--- config.mk ---
export PLATFORM = asap7
export DESIGN_NAME = rr_burst_arbiter
export DESIGN_NICKNAME = d
export VERILOG_FILES = /design/src/rtl/rr_burst_arbiter.sv
export SDC_FILE = /design/constraint.sdc
export NUM_CORES = 1
export LEC_CHECK = 0
export BUFFER_PORTS_ARGS = -buffer_cell BUFx2_ASAP7_75t_R
export CORE_UTILIZATION = 40
export CORNER = BC
export CTS_CLUSTER_SIZE = 25
export DETAILED_ROUTE_END_ITERATION = 8
export GPL_TIMING_DRIVEN = 0
export MAX_ROUTING_LAYER = M5
export PLACE_DENSITY = 0.74
export SLEW_MARGIN = 5
export SYNTH_ARGS = -nofsm -noshare
export SYNTH_HDL_FRONTEND = slang
export SYNTH_SLANG_ARGS = --single-unit
export TNS_END_PERCENT = 30
--- constraint.sdc ---
# times in ps, capacitances in fF
create_clock -name clk_i -period 680 [get_ports clk_i]
set_input_delay 136 -clock clk_i [delete_from_list [all_inputs] [get_ports clk_i]]
set_output_delay 136 -clock clk_i [all_outputs]
set_load 0.5 [all_outputs]
--- src/rtl/rr_burst_arbiter.sv ---
// rr_burst_arbiter
//   Shares one downstream valid/ready channel between NUM_REQ requesters.
//   Arbitration is round-robin between bursts; once a burst starts (a beat
//   accepted with last=0) the grant stays with that requester until its last
//   beat is accepted. The output is registered through one pipeline stage.
//
// Ports
//   clk_i        clock
//   arst_ni      asynchronous reset, active-low
//   req_valid_i  per-requester beat valid
//   req_data_i   packed payloads, requester i at [i*DATA_WIDTH +: DATA_WIDTH]
//   req_last_i   per-requester last-beat-of-burst flag
//   req_ready_o  per-requester beat accepted (one-hot or zero, combinational)
//   out_valid_o  registered output beat valid
//   out_data_o   registered output payload
//   out_last_o   registered last flag
//   out_id_o     index of the requester that sourced the output beat
//   out_ready_i  downstream accepts the output beat
//   busy_o       high while a burst holds the grant
module rr_burst_arbiter #(
    parameter int unsigned NUM_REQ    = 4,
    parameter int unsigned DATA_WIDTH = 64
) (
    input  logic                          clk_i,
    input  logic                          arst_ni,
    input  logic [NUM_REQ-1:0]            req_valid_i,
    input  logic [NUM_REQ*DATA_WIDTH-1:0] req_data_i,
    input  logic [NUM_REQ-1:0]            req_last_i,
    output logic [NUM_REQ-1:0]            req_ready_o,
    output logic                          out_valid_o,
    output logic [DATA_WIDTH-1:0]         out_data_o,
    output logic                          out_last_o,
    output logic [$clog2(NUM_REQ)-1:0]    out_id_o,
    input  logic                          out_ready_i,
    output logic                          busy_o
);

    localparam int unsigned IDW = $clog2(NUM_REQ);

    typedef enum logic {
        IDLE,
        LOCKED
    } state_e;

    state_e          state_q, state_d;
    logic [IDW-1:0]  rr_ptr_q, rr_ptr_d;
    logic [IDW-1:0]  owner_q, owner_d;

    logic            stage_free;
    logic [IDW-1:0]  sel;
    logic            sel_valid;
    logic            accept;
    logic [IDW:0]    cand;
    logic [DATA_WIDTH-1:0] sel_data;
    logic            sel_last;

    function automatic logic [IDW-1:0] wrap_inc(input logic [IDW-1:0] idx);
        if (idx == IDW'(NUM_REQ - 1)) begin
            return '0;
        end
        return idx + IDW'(1);
    endfunction

    assign stage_free = ~out_valid_o | out_ready_i;

    // Requester selection. In LOCKED only the owner is looked at, so the
    // owner's ready never depends on any other requester's valid.
    always_comb begin
        sel       = '0;
        sel_valid = 1'b0;
        cand      = '0;
        if (state_q == LOCKED) begin
            sel       = owner_q;
            sel_valid = req_valid_i[owner_q];
        end else begin
            for (int unsigned k = 0; k < NUM_REQ; k++) begin
                // Modulo by conditional subtract keeps non-power-of-2
                // NUM_REQ from ever producing an index >= NUM_REQ.
                cand = {1'b0, rr_ptr_q} + (IDW+1)'(k);
                if (cand >= (IDW+1)'(NUM_REQ)) begin
                    cand = cand - (IDW+1)'(NUM_REQ);
                end
                if (!sel_valid && req_valid_i[cand[IDW-1:0]]) begin
                    sel       = cand[IDW-1:0];
                    sel_valid = 1'b1;
                end
            end
        end
    end

    always_comb begin
        sel_data = '0;
        for (int unsigned i = 0; i < NUM_REQ; i++) begin
            if (IDW'(i) == sel) begin
                sel_data = req_data_i[i*DATA_WIDTH +: DATA_WIDTH];
            end
        end
    end

    assign sel_last = req_last_i[sel];
    assign accept   = sel_valid & stage_free;

    // State register
    always_ff @(posedge clk_i or negedge arst_ni) begin
        if (!arst_ni) begin
            state_q  <= IDLE;
            rr_ptr_q <= '0;
            owner_q  <= '0;
        end else begin
            state_q  <= state_d;
            rr_ptr_q <= rr_ptr_d;
            owner_q  <= owner_d;
        end
    end

    // Next-state logic; rr_ptr only moves when a last beat is accepted.
    always_comb begin
        state_d  = state_q;
        rr_ptr_d = rr_ptr_q;
        owner_d  = owner_q;
        if (accept) begin
            unique case (state_q)
                IDLE: begin
                    if (sel_last) begin
                        rr_ptr_d = wrap_inc(sel);
                    end else begin
                        state_d = LOCKED;
                        owner_d = sel;
                    end
                end
                LOCKED: begin
                    if (sel_last) begin
                        state_d  = IDLE;
                        rr_ptr_d = wrap_inc(owner_q);
                    end
                end
                default: state_d = IDLE;
            endcase
        end
    end

    // Outputs; ready is forced low while reset is asserted because the
    // cleared output stage would otherwise look free.
    always_comb begin
        req_ready_o = '0;
        if (arst_ni && accept) begin
            req_ready_o[sel] = 1'b1;
        end
        busy_o = (state_q == LOCKED);
    end

    // Output pipeline stage
    always_ff @(posedge clk_i or negedge arst_ni) begin
        if (!arst_ni) begin
            out_valid_o <= 1'b0;
            out_data_o  <= '0;
            out_last_o  <= 1'b0;
            out_id_o    <= '0;
        end else if (accept) begin
            out_valid_o <= 1'b1;
            out_data_o  <= sel_data;
            out_last_o  <= sel_last;
            out_id_o    <= sel;
        end else if (out_ready_i) begin
            out_valid_o <= 1'b0;
        end
    end

endmodule

; After elaboration in Yosys (flattened, before gate mapping)
; Cells that the tools add are included.
[totals]
reg_bits = 73
latch_bits = 0
mem_bits_rw = 0
romBits = 0
inputBits = 267
output_inout_bits = 73
elab_cells = 109
n_memories = 0
[op_classes]
add_sub_neg = 9
n_mul = 0
div_mod_pow = 0
n_lt_le_gt_ge = 11
eq_ne = 7
shifts = 0
muxes = 58
bitwise_logic = 5
n_reduce_logical = 12
[op_table]
columns = cell, n
row1 = $mux W64, 4
row2 = $mux W2, 19
row3 = $mux W1, 26
row4 = $lt A2 B3 Y1 const B, 6
row5 = $bmux W1 S2, 6
row6 = $ge A3 B3 Y1 const B, 3
row7 = $sub A2 B1 Y2 const B, 4
row8 = $add A2 B2 Y3 const B, 2
row9 = $reduce_and A3 Y1, 2
row10 = $logic_and A1 B1 Y1, 5
row11 = $add A2 B1 Y2 const B, 2
row12 = $eq A2 B2 Y1 const A, 2
row13 = $eq A2 B2 Y1 const B, 2
row14 = $mux W4, 1
row15 = $pmux W2 S2, 1
row16 = $add A2 B1 Y3 const B, 1
row17 = $ge A2 B3 Y1 const B, 1
row18 = $logic_not A1 Y1, 3
row19 = $not A1 Y1, 3
row20 = $demux W1 S2, 1
row21 = $eq A1 B2 Y1 const A, 1
row22 = $ge A2 B1 Y1 const B, 1
row23 = $logic_not A2 Y1, 1
row24 = $ne A2 B1 Y1 const B, 1
row25 = 4 further kinds, 4

; Logic depth before layout (Yosys ltp)
; Gate-level depths: netlist (run 1).
[depth]
ltp_word = 27
depth_mapped = 11
ltp_nobuf = 7

; Least setup slack after synthesis (run 1)
; No wires, ideal clock.
[synth_path]
path_type = input to output
from = input port req_valid_i[2]
to = output port req_ready_o[2]
arrival_time_ps = 282.2
t_required_ps = 544.0
setup_slack_ps = 261.8
path_stages = 8
n_path_buf = 2
path_cell_list = INVx2 OA211x2 OA211x2 BUFx6f NOR2x2 BUFx3 AND2x2 AND3x1
[synth_between]
elab_chain_len = 21
word_cells_on_any_way = 37
cone_classes = 2 x order compare / 26 x mux / 1 x bitwise / 8 x reduce/logical
[synth_lines]
columns = element, line
row1 = from (decl), 26  ; input logic [NUM_REQ-1:0] req_valid_i,
row2 = $bmux W1 S2, 83  ; if (!sel_valid && req_valid_i[cand[IDW-1:0]]) begin
row3 = $mux W1 (implied by the code), 83
row4 = $mux W1, 83
row5 = $mux W1, 72  ; if (state_q == LOCKED) begin
row6 = $logic_not A1 Y1, 83
row7 = $logic_and A1 B1 Y1, 83
row8 = $mux W1, 83
row9 = $mux W1, 72
row10 = [... 5 more ...], n/a
row11 = $logic_and A1 B1 Y1, 83
row12 = $mux W2, 83
row13 = $mux W2, 72
row14 = $lt A2 B3 Y1 (implied by the code) or $ge A2 B1 Y1 (tied branches), 147  ; req_ready_o[sel] = 1'b1;
row15 = $logic_and A1 B1 Y1 (implied by the code), 147
row16 = $mux W1 (implied by the code), 147
row17 = $demux W1 S2, 147
row18 = $mux W4 *, 146  ; if (arst_ni && accept) begin
row19 = to (decl), 29  ; output logic [NUM_REQ-1:0] req_ready_o,
; Mark *: on every way between the ends. The rest lies on a longest branch, timed or not. The select of a mux whose other input is x is not followed.

; Worst setup path after layout (run 1)
; Same ends and word-level chain as after synthesis.

==> results of run 1 <==
==> logic make-up (layout without fill, tap and decap cells) <==
logic type             after synthesis  after routing
other                                1             73
flip-flops                          73             73
buffers and inverters              207            562
AND/OR/NAND/NOR                    108            108
AO/OA/AOI/OAI                      284            284
==> cell usage in the layout (no fill, tap or decap), types with 10 or more instances in the layout <==
| cell | instances |
|---|---|
| OAI22x1 | 70 |
| OA211x2 | 41 |
| AO21x1 | 63 |
| DFFASRHQNx1 | 73 |
| INVx1 | 143 |
| AND2x2 | 10 |
| OR3x1 | 37 |
| OR2x2 | 35 |
| NAND2x1 | 10 |
| BUFx2 | 373 |
| AO222x2 | 29 |
| TIEHIx1 | 73 |
| OA21x2 | 63 |
| BUFx3 | 13 |
==> metrics by stage <==
step,total power [uW],worst slack (ps),hold WS [ps],instance area (um2),util (%)
after floorplan,1410,262,37.1,87.7,-
after global placement,1670,206,38.1,115,55.8
after detailed placement,1680,204,38.4,115,55.8
after CTS,1790,204,38.4,117,56.6
after global routing,1850,196,38.8,117,56.6
final,1790,201,38.3,117,56.6
==> report_power, final <==
part           internal [uW]  total (uW)  switching (uW)  leakage, uW
Sequential               302         352            50.1      0.00865
Combinational            692        1330             634       0.0504
Clock                   48.3         116            67.4      0.00137
Total                   1040        1790             752       0.0604
==> path summary, 6_finish.rpt <==
path / from / end / slack, ps / cells after the start
min in group asynchronous: arst_ni / out_data_o[14]$_DFFE_PN0P_ / 124 / 1
worst max register to register: busy_o$_DFFE_PN0P_ / out_data_o[53]$_DFFE_PN0P_ / 409 / 9
worst min register to register: out_data_o[36]$_DFFE_PN0P_ / out_data_o[36]$_DFFE_PN0P_ / 38 / 1
worst min-delay path: out_data_o[36]$_DFFE_PN0P_ / out_data_o[36]$_DFFE_PN0P_ / 38 / 1
max in group asynchronous: arst_ni / out_data_o[52]$_DFFE_PN0P_ / 487 / 1
worst max-delay path: req_valid_i[2] / req_ready_o[2] / 201 / 10
==> sequential cells by signal (all words and copies together), names as in the netlist <==
signal	count
out_data_o	64
out_id_o	2
owner_q	2
rr_ptr_q	2
busy_o	1
out_last_o	1
out_valid_o	1
==> synth_stat cells <==
cell type | n | share of area, %
OR3x1 | 37 | 3.8
AO22x2 | 1 | 0.17
OA21x2 | 63 | 7.6
NAND2x2 | 2 | 0.35
OA211x2 | 41 | 5.7
AO22x1 | 1 | 0.16
OR5x1 | 1 | 0.14
AOI22x1 | 1 | 0.17
INVx1 | 143 | 7.4
AND4x1 | 1 | 0.12
OR2x6 | 1 | 0.21
AND5x1 | 1 | 0.14
OR2x2 | 35 | 3.6
NOR2x2 | 1 | 0.17
NOR2x1 | 3 | 0.31
AO31x2 | 1 | 0.28
NAND2x1 | 10 | 1.0
BUFx12f | 4 | 1.2
AND2x2 | 10 | 1.0
TIEHIx1 | 1 | 0.052
AO21x1 | 63 | 6.5
AO21x2 | 2 | 0.24
BUFx3 | 13 | 1.3
DFFASRHQNx1 | 73 | 33
OAI21x1 | 6 | 0.83
OA31x2 | 1 | 0.26
INVx2 | 4 | 0.28
AO222x2 | 29 | 6.0
AND3x1 | 6 | 0.62
AOI211x1 | 2 | 0.41
BUFx2 | 34 | 2.9
BUFx6f | 9 | 1.6
AOI21x1 | 1 | 0.14
AO221x1 | 2 | 0.35
OAI22x1 | 70 | 12
==> per-layer routing <==
| metal | share of wire (%) | vias up | wire length [um] |
|---|---|---|---|
| M6 | 0 | 0 | 0 |
| M3 | 43 | 755 | 1240 |
| M7 | 0 | - | 0 |
| M4 | 11 | 292 | 331 |
| M5 | 11 | 0 | 323 |
| M2 | 35 | 4314 | 1010 |
| M1 | - | 3129 | - |
==> layout make-up <==
| cell class | count | area [um2] | share of cell area (%) |
|---|---|---|---|
| multi-input cells | 392 | 44.3 | 37.8 |
| flip-flops and latches | 73 | 27.7 | 23.6 |
| repair buffers | 339 | 24.7 | 21.1 |
| inverters | 147 | 6.49 | 5.54 |
| plain buffers | 60 | 5.98 | 5.10 |
| tie cells | 73 | 3.19 | 2.72 |
| well taps | 106 | 3.09 | 2.64 |
| clock buffers | 10 | 1.15 | 0.983 |
| clock inverters | 6 | 0.583 | 0.498 |
==> summary.txt, run 1 <==
Timing
  • Minimum clock period after layout: 479 ps
  • Number of hold violations in the final report: 0
  • Count of endpoints failing setup in the final report: 0
  • Final setup skew: 2.59 ps
  • Tightest Pin Transition: 283 ps
  • Unrepaired setup endpoints after global routing: no
  • Number of pins exceeding their max-slew limit in the final report: 0
  • Total Neg Setup Slack: 0 ps
  • Achievable frequency: 2.09 GHz
  • Max-slew headroom: 11.7%
  • Post-route fraction of the period consumed by the critical path: 70.4%

Power and ir drop
  • Leakage component of the power: 0.0604 uW
  • Power density of the placed cells: 15300 mW/mm2
  • Max IR drop VDD: 3.99 mV

Worst setup path
  • Arrival time at the worst endpoint: 343 ps
  • Kind of launch point of the worst setup path: primary input
  • Crit path max fanout: 10
  • Cell-by-cell listing of the critical path: BUFx2 > INVx2 > OA211x2 > OA211x2 > BUFx6f > NOR2x2 > BUFx3 > AND2x2 > AND3x1 > BUFx2
  • Top delay family on crit path: buffers and inverters
  • Slowest cell delay on critical path: 31 ps
  • Critical Path Sink Type: output port
  • Classification of the worst setup path: primary input to output port
  • Library cell contributing the largest single delay on the critical path: AND2x2
  • Data required time of the critical path: 544 ps
  • Number of buffer and inverter instances along the worst setup path: 5

Route
  • Remaining antenna violation count after routing: 0
  • Routed via count divided by cell count: 7.04
  • DRC violations left: 0
  • Average wire length per cell after detail routing: 2.41 um
  • Number of search-and-repair iterations in the first detailed-routing pass: 4
  • Total routed wirelength: 2.90 mm
  • Total number of vias: 8490
  • First-iteration detailed-routing DRC count: 224

Die
  • Number of standard-cell rows in the floorplan: 53
  • Area of the die: 273 um2
  • Core area: 207 um2
  • Vert. Die Dim: 16.5 um
  • Die extent in x: 16.5 um
  • Initial core utilization: 40.8%
  • Num ports: 340

GRT
  • M3 Use GR: 22.4%
  • Largest net degree at the start of global routing: 78
  • M4 global-route usage: 4.38%
  • First-pass GRT wire length: 4.36 mm
  • Vias in the first global route: 7880
  • Most heavily used metal layer in global routing: M2
  • Total routing resource utilization after global routing: 16.5%
  • Global route total overflow: 0
  • M2 GRT Util: 28.0%

Synth
  • Yosys warnings: 1
  • Seq/Total Area, Yosys: 32.7%
  • Flops & latches, synth: 73
  • Basic-gate share of the synthesized area counting and, or, nand and nor cells: 11.6%
  • Number of library cell types mapped by synthesis: 35
  • Post-Syn Instances: 673
  • Main combinational cell family by area after synthesis: compound AO/OA/AOI/OAI gates
  • Mean cell area of the mapped netlist: 0.126 um2
  • Mapped Area: 84.5 um2
  • Area share of xor/xnor cells in the synthesized design: 0%
  • Share of the synthesized area in compound gates (AO/OA/AOI/OAI): 40.9%
  • Adder-Cell Fraction of Synth Area: 0%

Place
  • Estimated wirelength of the detail-placed design: 2.37 mm
  • Placer congestion estimate: 0.662
  • Buffers added on ports: 339
  • Placed Cells incl. Taps: 1190

Finish
  • FILL cells: 1220
  • Fraction of layout cells with a size suffix above 1: 55.1%
  • Number of non-filler instances in the completed layout: 1206
  • Post-layout nets: 1362
  • Relative area change from synthesis to final layout: 38.7%
  • Diode count: 0

Clocking
  • Clock tree from TritonCTS: built
  • Sink Count: 73
  • Total clock buffers created by CTS: 9
  • Clock Tree Buf Depth: 2
  • Total setup buffers inserted after CTS: 0
  • Insertion delay to the later sink of the worst-skew pair: 48 ps
  • H-tree levels: 3
  • Clk root buf: BUFx4
  • CTS resizes: 0
  • Worst-path clk slew: 21 ps
  • Number of buffers inserted for hold repair after clock tree synthesis: 0

Worst hold path
  • Worst hold path type: register to register

Run status
  • Run status: finished, final reports clean

Flow run
  • Total of max-cap violations: 0
No activity file was read; power rests on OpenSTA's default activity.
==> inputs of run 2 (changes only) <==
ABC_AREA = 1   (was default)
PLACE_DENSITY = 0.73   (was 0.74)
clock period = 470 ps   (was 680 ps; I/O delays follow)
==> run 2 against run 1 <==
Compared with the run above: register-to-register slack got worse by 250 ps; cell count is 13% higher; global-route usage shrank 1.3 points; sequential share of layout area decreased by 2.0 points; non-clock buffer count is 7 lower; cell area increased by 9.1%; clock-buffer cell count is 1 higher; synthesized cell count up 22%; worst hold slack better by 6.4 ps; clock skew rose by 0.61 ps; via count up 2.3%; highest routed layer unchanged.
==> summary.txt, run 2 <==
Synth
  • Flops & latches, synth: 73 (unchanged)
  • Number of library cell types mapped by synthesis: 27 (was 35)
  • Dominant cell type by area after synthesis: DFFASRHQNx1 (unchanged)
  • Proportion of netlist area held by the largest area contributor: 29.3% (was 32.7%)
  • Top cells by instance count after synthesis: 184 x INVx1, 100 x NAND2x1, 97 x AOI21x1 (was 143 x INVx1, 73 x DFFASRHQNx1, 70 x OAI22x1)
  • Mapped Area: 94.5 um2 (was 84.5 um2)
  • Cell with the most instances after synthesis: INVx1 (unchanged)
  • Share of synthesized registers carrying an async set or reset: 100% (unchanged)
  • Leading register cell type out of synthesis: DFFASRHQNx1 (unchanged)
  • Top area cells in the synthesized netlist: DFFASRHQNx1 29%, AOI21x1 12%, OAI21x1 11% (was DFFASRHQNx1 33%, OAI22x1 12%, OA21x2 7.6%)
  • Mean cell area of the mapped netlist: 0.115 um2 (was 0.126 um2)
  • Yosys warnings: 1 (unchanged)
  • Post-Syn Instances: 819 (was 673)
  • Seq/Total Area, Yosys: 29.3% (was 32.7%)

Finish
  • FILL cells: 1391 (was 1220)
  • Diode count: 0 (unchanged)
  • Highest-count cells in the layout ignoring fill and taps: 371 x BUFx2, 184 x INVx1, 100 x NAND2x1 (was 373 x BUFx2, 143 x INVx1, 73 x DFFASRHQNx1, 73 x TIEHIx1, 70 x OAI22x1)
  • Number of non-filler instances in the completed layout: 1360 (was 1206)
  • Post-layout nets: 1510 (was 1362)
  • Flip-flop count of the largest register, all copies and words added: 64 (unchanged)
  • Largest reg by FF count: out_data_o (unchanged)
  • Most common cell after layout, fill and taps aside: BUFx2 (unchanged)
  • Relative area change from synthesis to final layout: 35.4% (was 38.7%)
  • Fraction of layout cells with a size suffix above 1: 34.8% (was 55.1%)

Timing
  • Final worst-path setup slack: 23.4 ps (was 201 ps)
  • Number of hold violations in the final report: 0 (unchanged)
  • Total Neg Setup Slack: 0 ps (unchanged)
  • Post-Route Hold Slack: 44.7 ps (was 38.3 ps)
  • Tightest Pin Transition: 83.6 ps (was 283 ps)
  • Minimum clock period after layout: 447 ps
  • Unrepaired setup endpoints after global routing: no (unchanged)
  • Post-route fraction of the period consumed by the critical path: 95.0%
  • Max-slew headroom: 73.9% (was 11.7%)
  • Final setup skew: 3.20 ps (was 2.59 ps)
  • Number of pins exceeding their max-slew limit in the final report: 0 (unchanged)
  • Achievable frequency: 2.24 GHz
  • Count of endpoints failing setup in the final report: 0 (unchanged)

Run status
  • Run status: finished, final reports clean (unchanged)

Worst setup path
  • Classification of the worst setup path: register to output port (was primary input to output port)
  • Library cell contributing the largest single delay on the critical path: DFFASRHQNx1 (was AND2x2)
  • Launch point of the worst path: rr_ptr_q[0]$_DFFE_PN0P_ (was req_valid_i[2])
  • Number of buffer and inverter instances along the worst setup path: 4 (was 5)
  • Crit path max fanout: 10 (unchanged)
  • Startpoint of the worst register-to-register path: rr_ptr_q[0]$_DFFE_PN0P_ (was busy_o$_DFFE_PN0P_)
  • Cell-by-cell listing of the critical path: BUFx6f > XOR2x2 > OAI21x1 > NAND2x1 > NOR2x1 > AOI21x1 > AOI21x1 > BUFx3 > NOR2x1 > BUFx2 > AND3x1 > BUFx2 (was BUFx2 > INVx2 > OA211x2 > OA211x2 > BUFx6f > NOR2x2 > BUFx3 > AND2x2 > AND3x1 > BUFx2)
  • Arrival time at the worst endpoint: 353 ps (was 343 ps)
  • Critical Path Sink Type: output port (unchanged)
  • Top delay family on crit path: buffers and inverters (unchanged)
  • Slowest cell delay on critical path: 54 ps (was 31 ps)
  • Kind of launch point of the worst setup path: register (was primary input)
  • Data required time of the critical path: 376 ps (was 544 ps)

Clocking
  • Sink Count: 73 (unchanged)
  • Worst-path clk slew: 21 ps (about the same)
  • Total setup buffers inserted after CTS: 0 (unchanged)
  • H-tree levels: 3 (unchanged)
  • CTS resizes: 0 (unchanged)
  • Number of buffers inserted for hold repair after clock tree synthesis: 0 (unchanged)
  • Total clock buffers created by CTS: 9 (unchanged)
  • Clk root buf: BUFx4 (unchanged)
  • Insertion delay to the later sink of the worst-skew pair: 49 ps (was 48 ps)
  • Clock Tree Buf Depth: 2 (unchanged)
  • Clock tree from TritonCTS: built (unchanged)

Route
  • Routed via count divided by cell count: 6.38 (was 7.04)
  • Total routed wirelength: 2.93 mm (was 2.90 mm)
  • Average wire length per cell after detail routing: 2.15 um (was 2.41 um)
  • DRC violations left: 0 (unchanged)
  • Total number of vias: 8683 (was 8490)
  • Remaining antenna violation count after routing: 0 (unchanged)
  • Number of search-and-repair iterations in the first detailed-routing pass: 2 (was 4)
  • First-iteration detailed-routing DRC count: 118 (was 224)

Place
  • Placer congestion estimate: 0.623 (was 0.662)
  • Buffers added on ports: 339 (unchanged)
  • Place WS: 30.6 ps (was 204 ps)
  • Estimated wirelength of the detail-placed design: 2.38 mm (was 2.37 mm)
  • Placed Cells incl. Taps: 1342 (was 1190)

Die
  • Die extent in x: 17.4 um (was 16.5 um)
  • Initial core utilization: 40.7% (was 40.8%)
  • Core area: 232 um2 (was 207 um2)
  • Number of standard-cell rows in the floorplan: 56 (was 53)
  • Num ports: 340 (unchanged)
  • Vert. Die Dim: 17.4 um (was 16.5 um)
  • Area of the die: 302 um2 (was 273 um2)

GRT
  • Most heavily used metal layer in global routing: M2 (unchanged)
  • M3 Use GR: 21.5% (was 22.4%)
  • Largest net degree at the start of global routing: 78 (unchanged)
  • Vias in the first global route: 8397 (was 7880)
  • M4 global-route usage: 5.01% (was 4.38%)
  • Global route total overflow: 0 (unchanged)
  • Total routing resource utilization after global routing: 15.2% (was 16.5%)
  • M2 GRT Util: 25.5% (was 28.0%)
  • First-pass GRT wire length: 4.39 mm (was 4.36 mm)

Flow run
  • Total of max-cap violations: 0 (unchanged)

Worst hold path
  • Worst hold path type: primary input to asynchronous set/reset pin (was register to register)
-- run 2: worst paths after layout --
check	to	slack (ps)	cells after the start
min reg2reg	out_data_o[34]$_DFFE_PN0P_	48	3
max in group asynchronous	rr_ptr_q[1]$_DFFE_PN0P_	343	3
max reg2reg	out_data_o[17]$_DFFE_PN0P_	155	12
min	out_data_o[15]$_DFFE_PN0P_	45	1
min in group clk_i	out_data_o[34]$_DFFE_PN0P_	48	3
max	req_ready_o[0]	23	12
-- run 2: stage by stage --
step | instance area (um2) | utilization [%]
3_3_place_gp | 126 | 54.2
3_5_place_dp | 126 | 54.2
6_report | 128 | 55.1
2_1_floorplan | 97.6 | -
5_1_grt | 128 | 55.1
4_1_cts | 127 | 54.9
-- run 2: kinds of logic (layout without fill, tap and decap cells) --
family	count (synthesis)	after routing	synth area share [%]
AO/OA/AOI/OAI	268	268	34.5
flip-flops	73	73	29.3
XOR/XNOR	2	2	0.340
buffers and inverters	238	595	13.4
AND/OR/NAND/NOR	237	237	22.4
other	1	73	0.0463
-- run 2: worst reg2reg max path, delay by kind of cell, from the launching register on --
kind | cells | stage delay [ps]
flip-flops | 1 | 54
XOR/XNOR | 1 | 35
AND/OR/NAND/NOR | 3 | 41
AO/OA/AOI/OAI | 5 | 88
buffers and inverters | 3 | 84
-- run 2: layer usage --
metal  share of wire [%]  wire length (um)
M7                     0                 0
M6                     0                 0
M5                   8.0               234
M4                    13               376
M3                    44              1280
M2                    35              1040
-- run 2: cell type report --
type | count | area, um2 | area share, %
multi-input cells | 507 | 54.1 | 42.3
well taps | 112 | 3.27 | 2.55
flip-flops and latches | 73 | 27.7 | 21.6
inverters | 187 | 8.22 | 6.43
clock inverters | 5 | 0.467 | 0.365
tie cells | 73 | 3.19 | 2.50
repair buffers | 341 | 25.4 | 19.8
clock buffers | 11 | 1.17 | 0.912
plain buffers | 51 | 4.48 | 3.50
Power of run 2 is not shown: default switching activity piles up to over one toggle a cycle in this logic, so the estimate is an artifact.
==> inputs of run 3 (changes only) <==
RECOVER_POWER = 25   (was default)
==> run 3 against run 2 <==
Compared with the run above: cell count stayed put; core utilization is 0.21 points lower; first-iteration DRC count is 8.5% lower; global-route usage stayed put; clock skew hardly changed; routed wire length is 0.14% higher; flip-flop and latch count stayed put; worst setup slack worse by 0.48 ps; via count is 0.33% higher; clock-buffer cell count stayed put; register-to-register slack hardly changed; cell area is 0.39% lower; critical endpoint is now req_ready_o[1]; highest routed layer unchanged.
==> summary.txt, run 3 (synthesis gave the netlist of run 2 again) <==
Worst setup path
  • Classification of the worst setup path: register to output port (unchanged)
  • Slack of the worst reg-to-reg path: 155 ps (about the same)
  • Critical Path Sink Type: output port (unchanged)
  • Slowest cell delay on critical path: 54 ps (about the same)
  • Top delay family on crit path: simple AND/OR/NAND/NOR gates (was buffers and inverters)
  • Crit-path most repeated cell: NOR2x1
  • Cell-by-cell listing of the critical path: BUFx6f > NOR2x1 > NOR2x1 > NOR2x1 > NOR2x1 > NAND2x1 > OAI21x1 > OAI21x1 > NAND2x1 > BUFx3 > INVx2 > AND3x1 > BUFx2 (was BUFx6f > XOR2x2 > OAI21x1 > NAND2x1 > NOR2x1 > AOI21x1 > AOI21x1 > BUFx3 > NOR2x1 > BUFx2 > AND3x1 > BUFx2)
  • Library cell contributing the largest single delay on the critical path: DFFASRHQNx1 (unchanged)
  • Number of buffer and inverter instances along the worst setup path: 4 (unchanged)
  • Kind of launch point of the worst setup path: register (unchanged)
  • Data required time of the critical path: 376 ps (about the same)
  • Crit path max fanout: 10 (unchanged)
  • Arrival time at the worst endpoint: 353 ps (about the same)

Route
  • Number of search-and-repair iterations in the first detailed-routing pass: 3 (was 2)
  • Routed length on M4: 381 um (was 376 um)
  • DRC violations left: 0 (unchanged)
  • M3 wire length: 1.28 mm (about the same)
  • Total number of vias: 8712 (was 8683)
  • Routed via count divided by cell count: 6.41 (was 6.38)
  • First-iteration detailed-routing DRC count: 108 (was 118)
  • Sum of routed wire segments on M2: 1.04 mm (about the same)
  • Average wire length per cell after detail routing: 2.16 um (was 2.15 um)
  • Total routed wirelength: 2.93 mm (about the same)
  • Highest routing layer actually used: M5 (unchanged)
  • Remaining antenna violation count after routing: 0 (unchanged)

GRT
  • Global route total overflow: 0 (unchanged)
  • First-pass GRT wire length: 4.39 mm (unchanged)
  • Vias in the first global route: 8397 (unchanged)
  • Largest net degree at the start of global routing: 78 (unchanged)
  • Total routing resource utilization after global routing: 15.2% (unchanged)

Clocking
  • Clock Tree Buf Depth: 2 (unchanged)
  • CTS resizes: 0 (unchanged)
  • Clock tree from TritonCTS: built (unchanged)
  • Worst-path clk slew: 21 ps (about the same)
  • Insertion delay to the later sink of the worst-skew pair: 49 ps (about the same)
  • H-tree levels: 3 (unchanged)
  • Number of buffers inserted for hold repair after clock tree synthesis: 0 (unchanged)
  • Clk root buf: BUFx4 (unchanged)
  • Total clock buffers created by CTS: 9 (unchanged)
  • Sink Count: 73 (unchanged)
  • Total setup buffers inserted after CTS: 0 (unchanged)

Finish
  • Highest-count cells in the layout ignoring fill and taps: 373 x BUFx2, 184 x INVx1, 100 x NAND2x1 (was 371 x BUFx2, 184 x INVx1, 100 x NAND2x1)
  • Flip-flop count of the largest register, all copies and words added: 64 (unchanged)
  • Diode count: 0 (unchanged)
  • Utilization after layout: 54.9% (was 55.1%)
  • Most common cell after layout, fill and taps aside: BUFx2 (unchanged)
  • Design Area, Final: 127 um2 (was 128 um2)
  • Fraction of layout cells with a size suffix above 1: 34.8% (unchanged)
  • Largest reg by FF count: out_data_o (unchanged)
  • Relative area change from synthesis to final layout: 34.8% (was 35.4%)
  • Post-layout nets: 1510 (unchanged)

Timing
  • Total Neg Setup Slack: 0 ps (unchanged)
  • Number of hold violations in the final report: 0 (unchanged)
  • Achievable frequency: 2.24 GHz (about the same)
  • Number of pins exceeding their max-slew limit in the final report: 0 (unchanged)
  • Post-Route Hold Slack: 42.6 ps (was 44.7 ps)
  • Tightest Pin Transition: 135 ps (was 83.6 ps)
  • Final setup skew: 3.16 ps (was 3.20 ps)
  • Unrepaired setup endpoints after global routing: no (unchanged)
  • Max-slew headroom: 57.9% (was 73.9%)
  • Minimum clock period after layout: 447 ps (about the same)
  • Post-route fraction of the period consumed by the critical path: 95.1% (was 95.0%)
  • Count of endpoints failing setup in the final report: 0 (unchanged)

Die
  • Core area: 232 um2 (unchanged)
  • Vert. Die Dim: 17.4 um (unchanged)
  • Area of the die: 302 um2 (unchanged)
  • Num ports: 340 (unchanged)
  • Initial core utilization: 40.7% (unchanged)
  • Die extent in x: 17.4 um (unchanged)
  • Number of standard-cell rows in the floorplan: 56 (unchanged)

Place
  • Placer congestion estimate: 0.623 (unchanged)
  • Dpl cell area: 126 um2 (unchanged)
  • Estimated wirelength of the detail-placed design: 2.38 mm (unchanged)
  • Buffers added on ports: 339 (unchanged)

Flow run
  • Total of max-cap violations: 0 (unchanged)

Run status
  • Run status: finished, final reports clean (unchanged)

Worst hold path
  • Worst hold path type: primary input to asynchronous set/reset pin (unchanged)
[run 3: cell types whose count changed in the layout (fill, tap and decap cells not counted)]
cell	delta
BUFx2	+2
BUFx16f	-2
[run 3: per-layer routing]
metal	up-vias	global-route usage, %
M1	3366	-
M2	4488	25.5
M3	637	21.5
M4	221	5.01
M5	0	5.53
M6	0	-
M7	-	-
[run 3: worst reg2reg max path, stage delays in order (launching register included)]
cell	delay, ps
DFFASRHQNx1	54
BUFx6f	24
XOR2x2	35
OAI21x1	16
NAND2x1	17
NAND2x1	12
NAND2x1	12
AOI21x1	30
BUFx3	39
BUFx6f	22
AOI22x1	20
AOI21x1	11
OAI21x1	11
[run 3: worst paths after layout]
kind	start	end	cells after the start
hold / removal	arst_ni	out_data_o[15]$_DFFE_PN0P_	1
hold reg to reg	out_data_o[34]$_DFFE_PN0P_	out_data_o[34]$_DFFE_PN0P_	3
setup reg to reg	rr_ptr_q[0]$_DFFE_PN0P_	out_data_o[17]$_DFFE_PN0P_	12
max in group asynchronous	arst_ni	out_data_o[26]$_DFFE_PN0P_	3
min in group clk_i	out_data_o[34]$_DFFE_PN0P_	out_data_o[34]$_DFFE_PN0P_	3
setup / recovery	rr_ptr_q[0]$_DFFE_PN0P_	req_ready_o[1]	13
[run 3: metrics by stage]
step / std cells / setup WS, ps
2_1_floorplan: 891 / 93.8
3_3_place_gp: 1342 / 32.6
3_5_place_dp: 1342 / 30.6
4_1_cts: 1358 / 21.2
5_1_grt: 1360 / 7.18
6_report: 1360 / 22.9
[run 3: final cells by class]
class / count / area, um2
multi-input cells: 507 / 54.1
inverters: 187 / 8.22
fillers: 1394 / 104
repair buffers: 341 / 24.9
clock buffers: 11 / 1.17
tie cells: 73 / 3.19
clock inverters: 5 / 0.467
flip-flops and latches: 73 / 27.7
plain buffers: 51 / 4.48
well taps: 112 / 3.27
Power of run 3 is left out for the same reason.
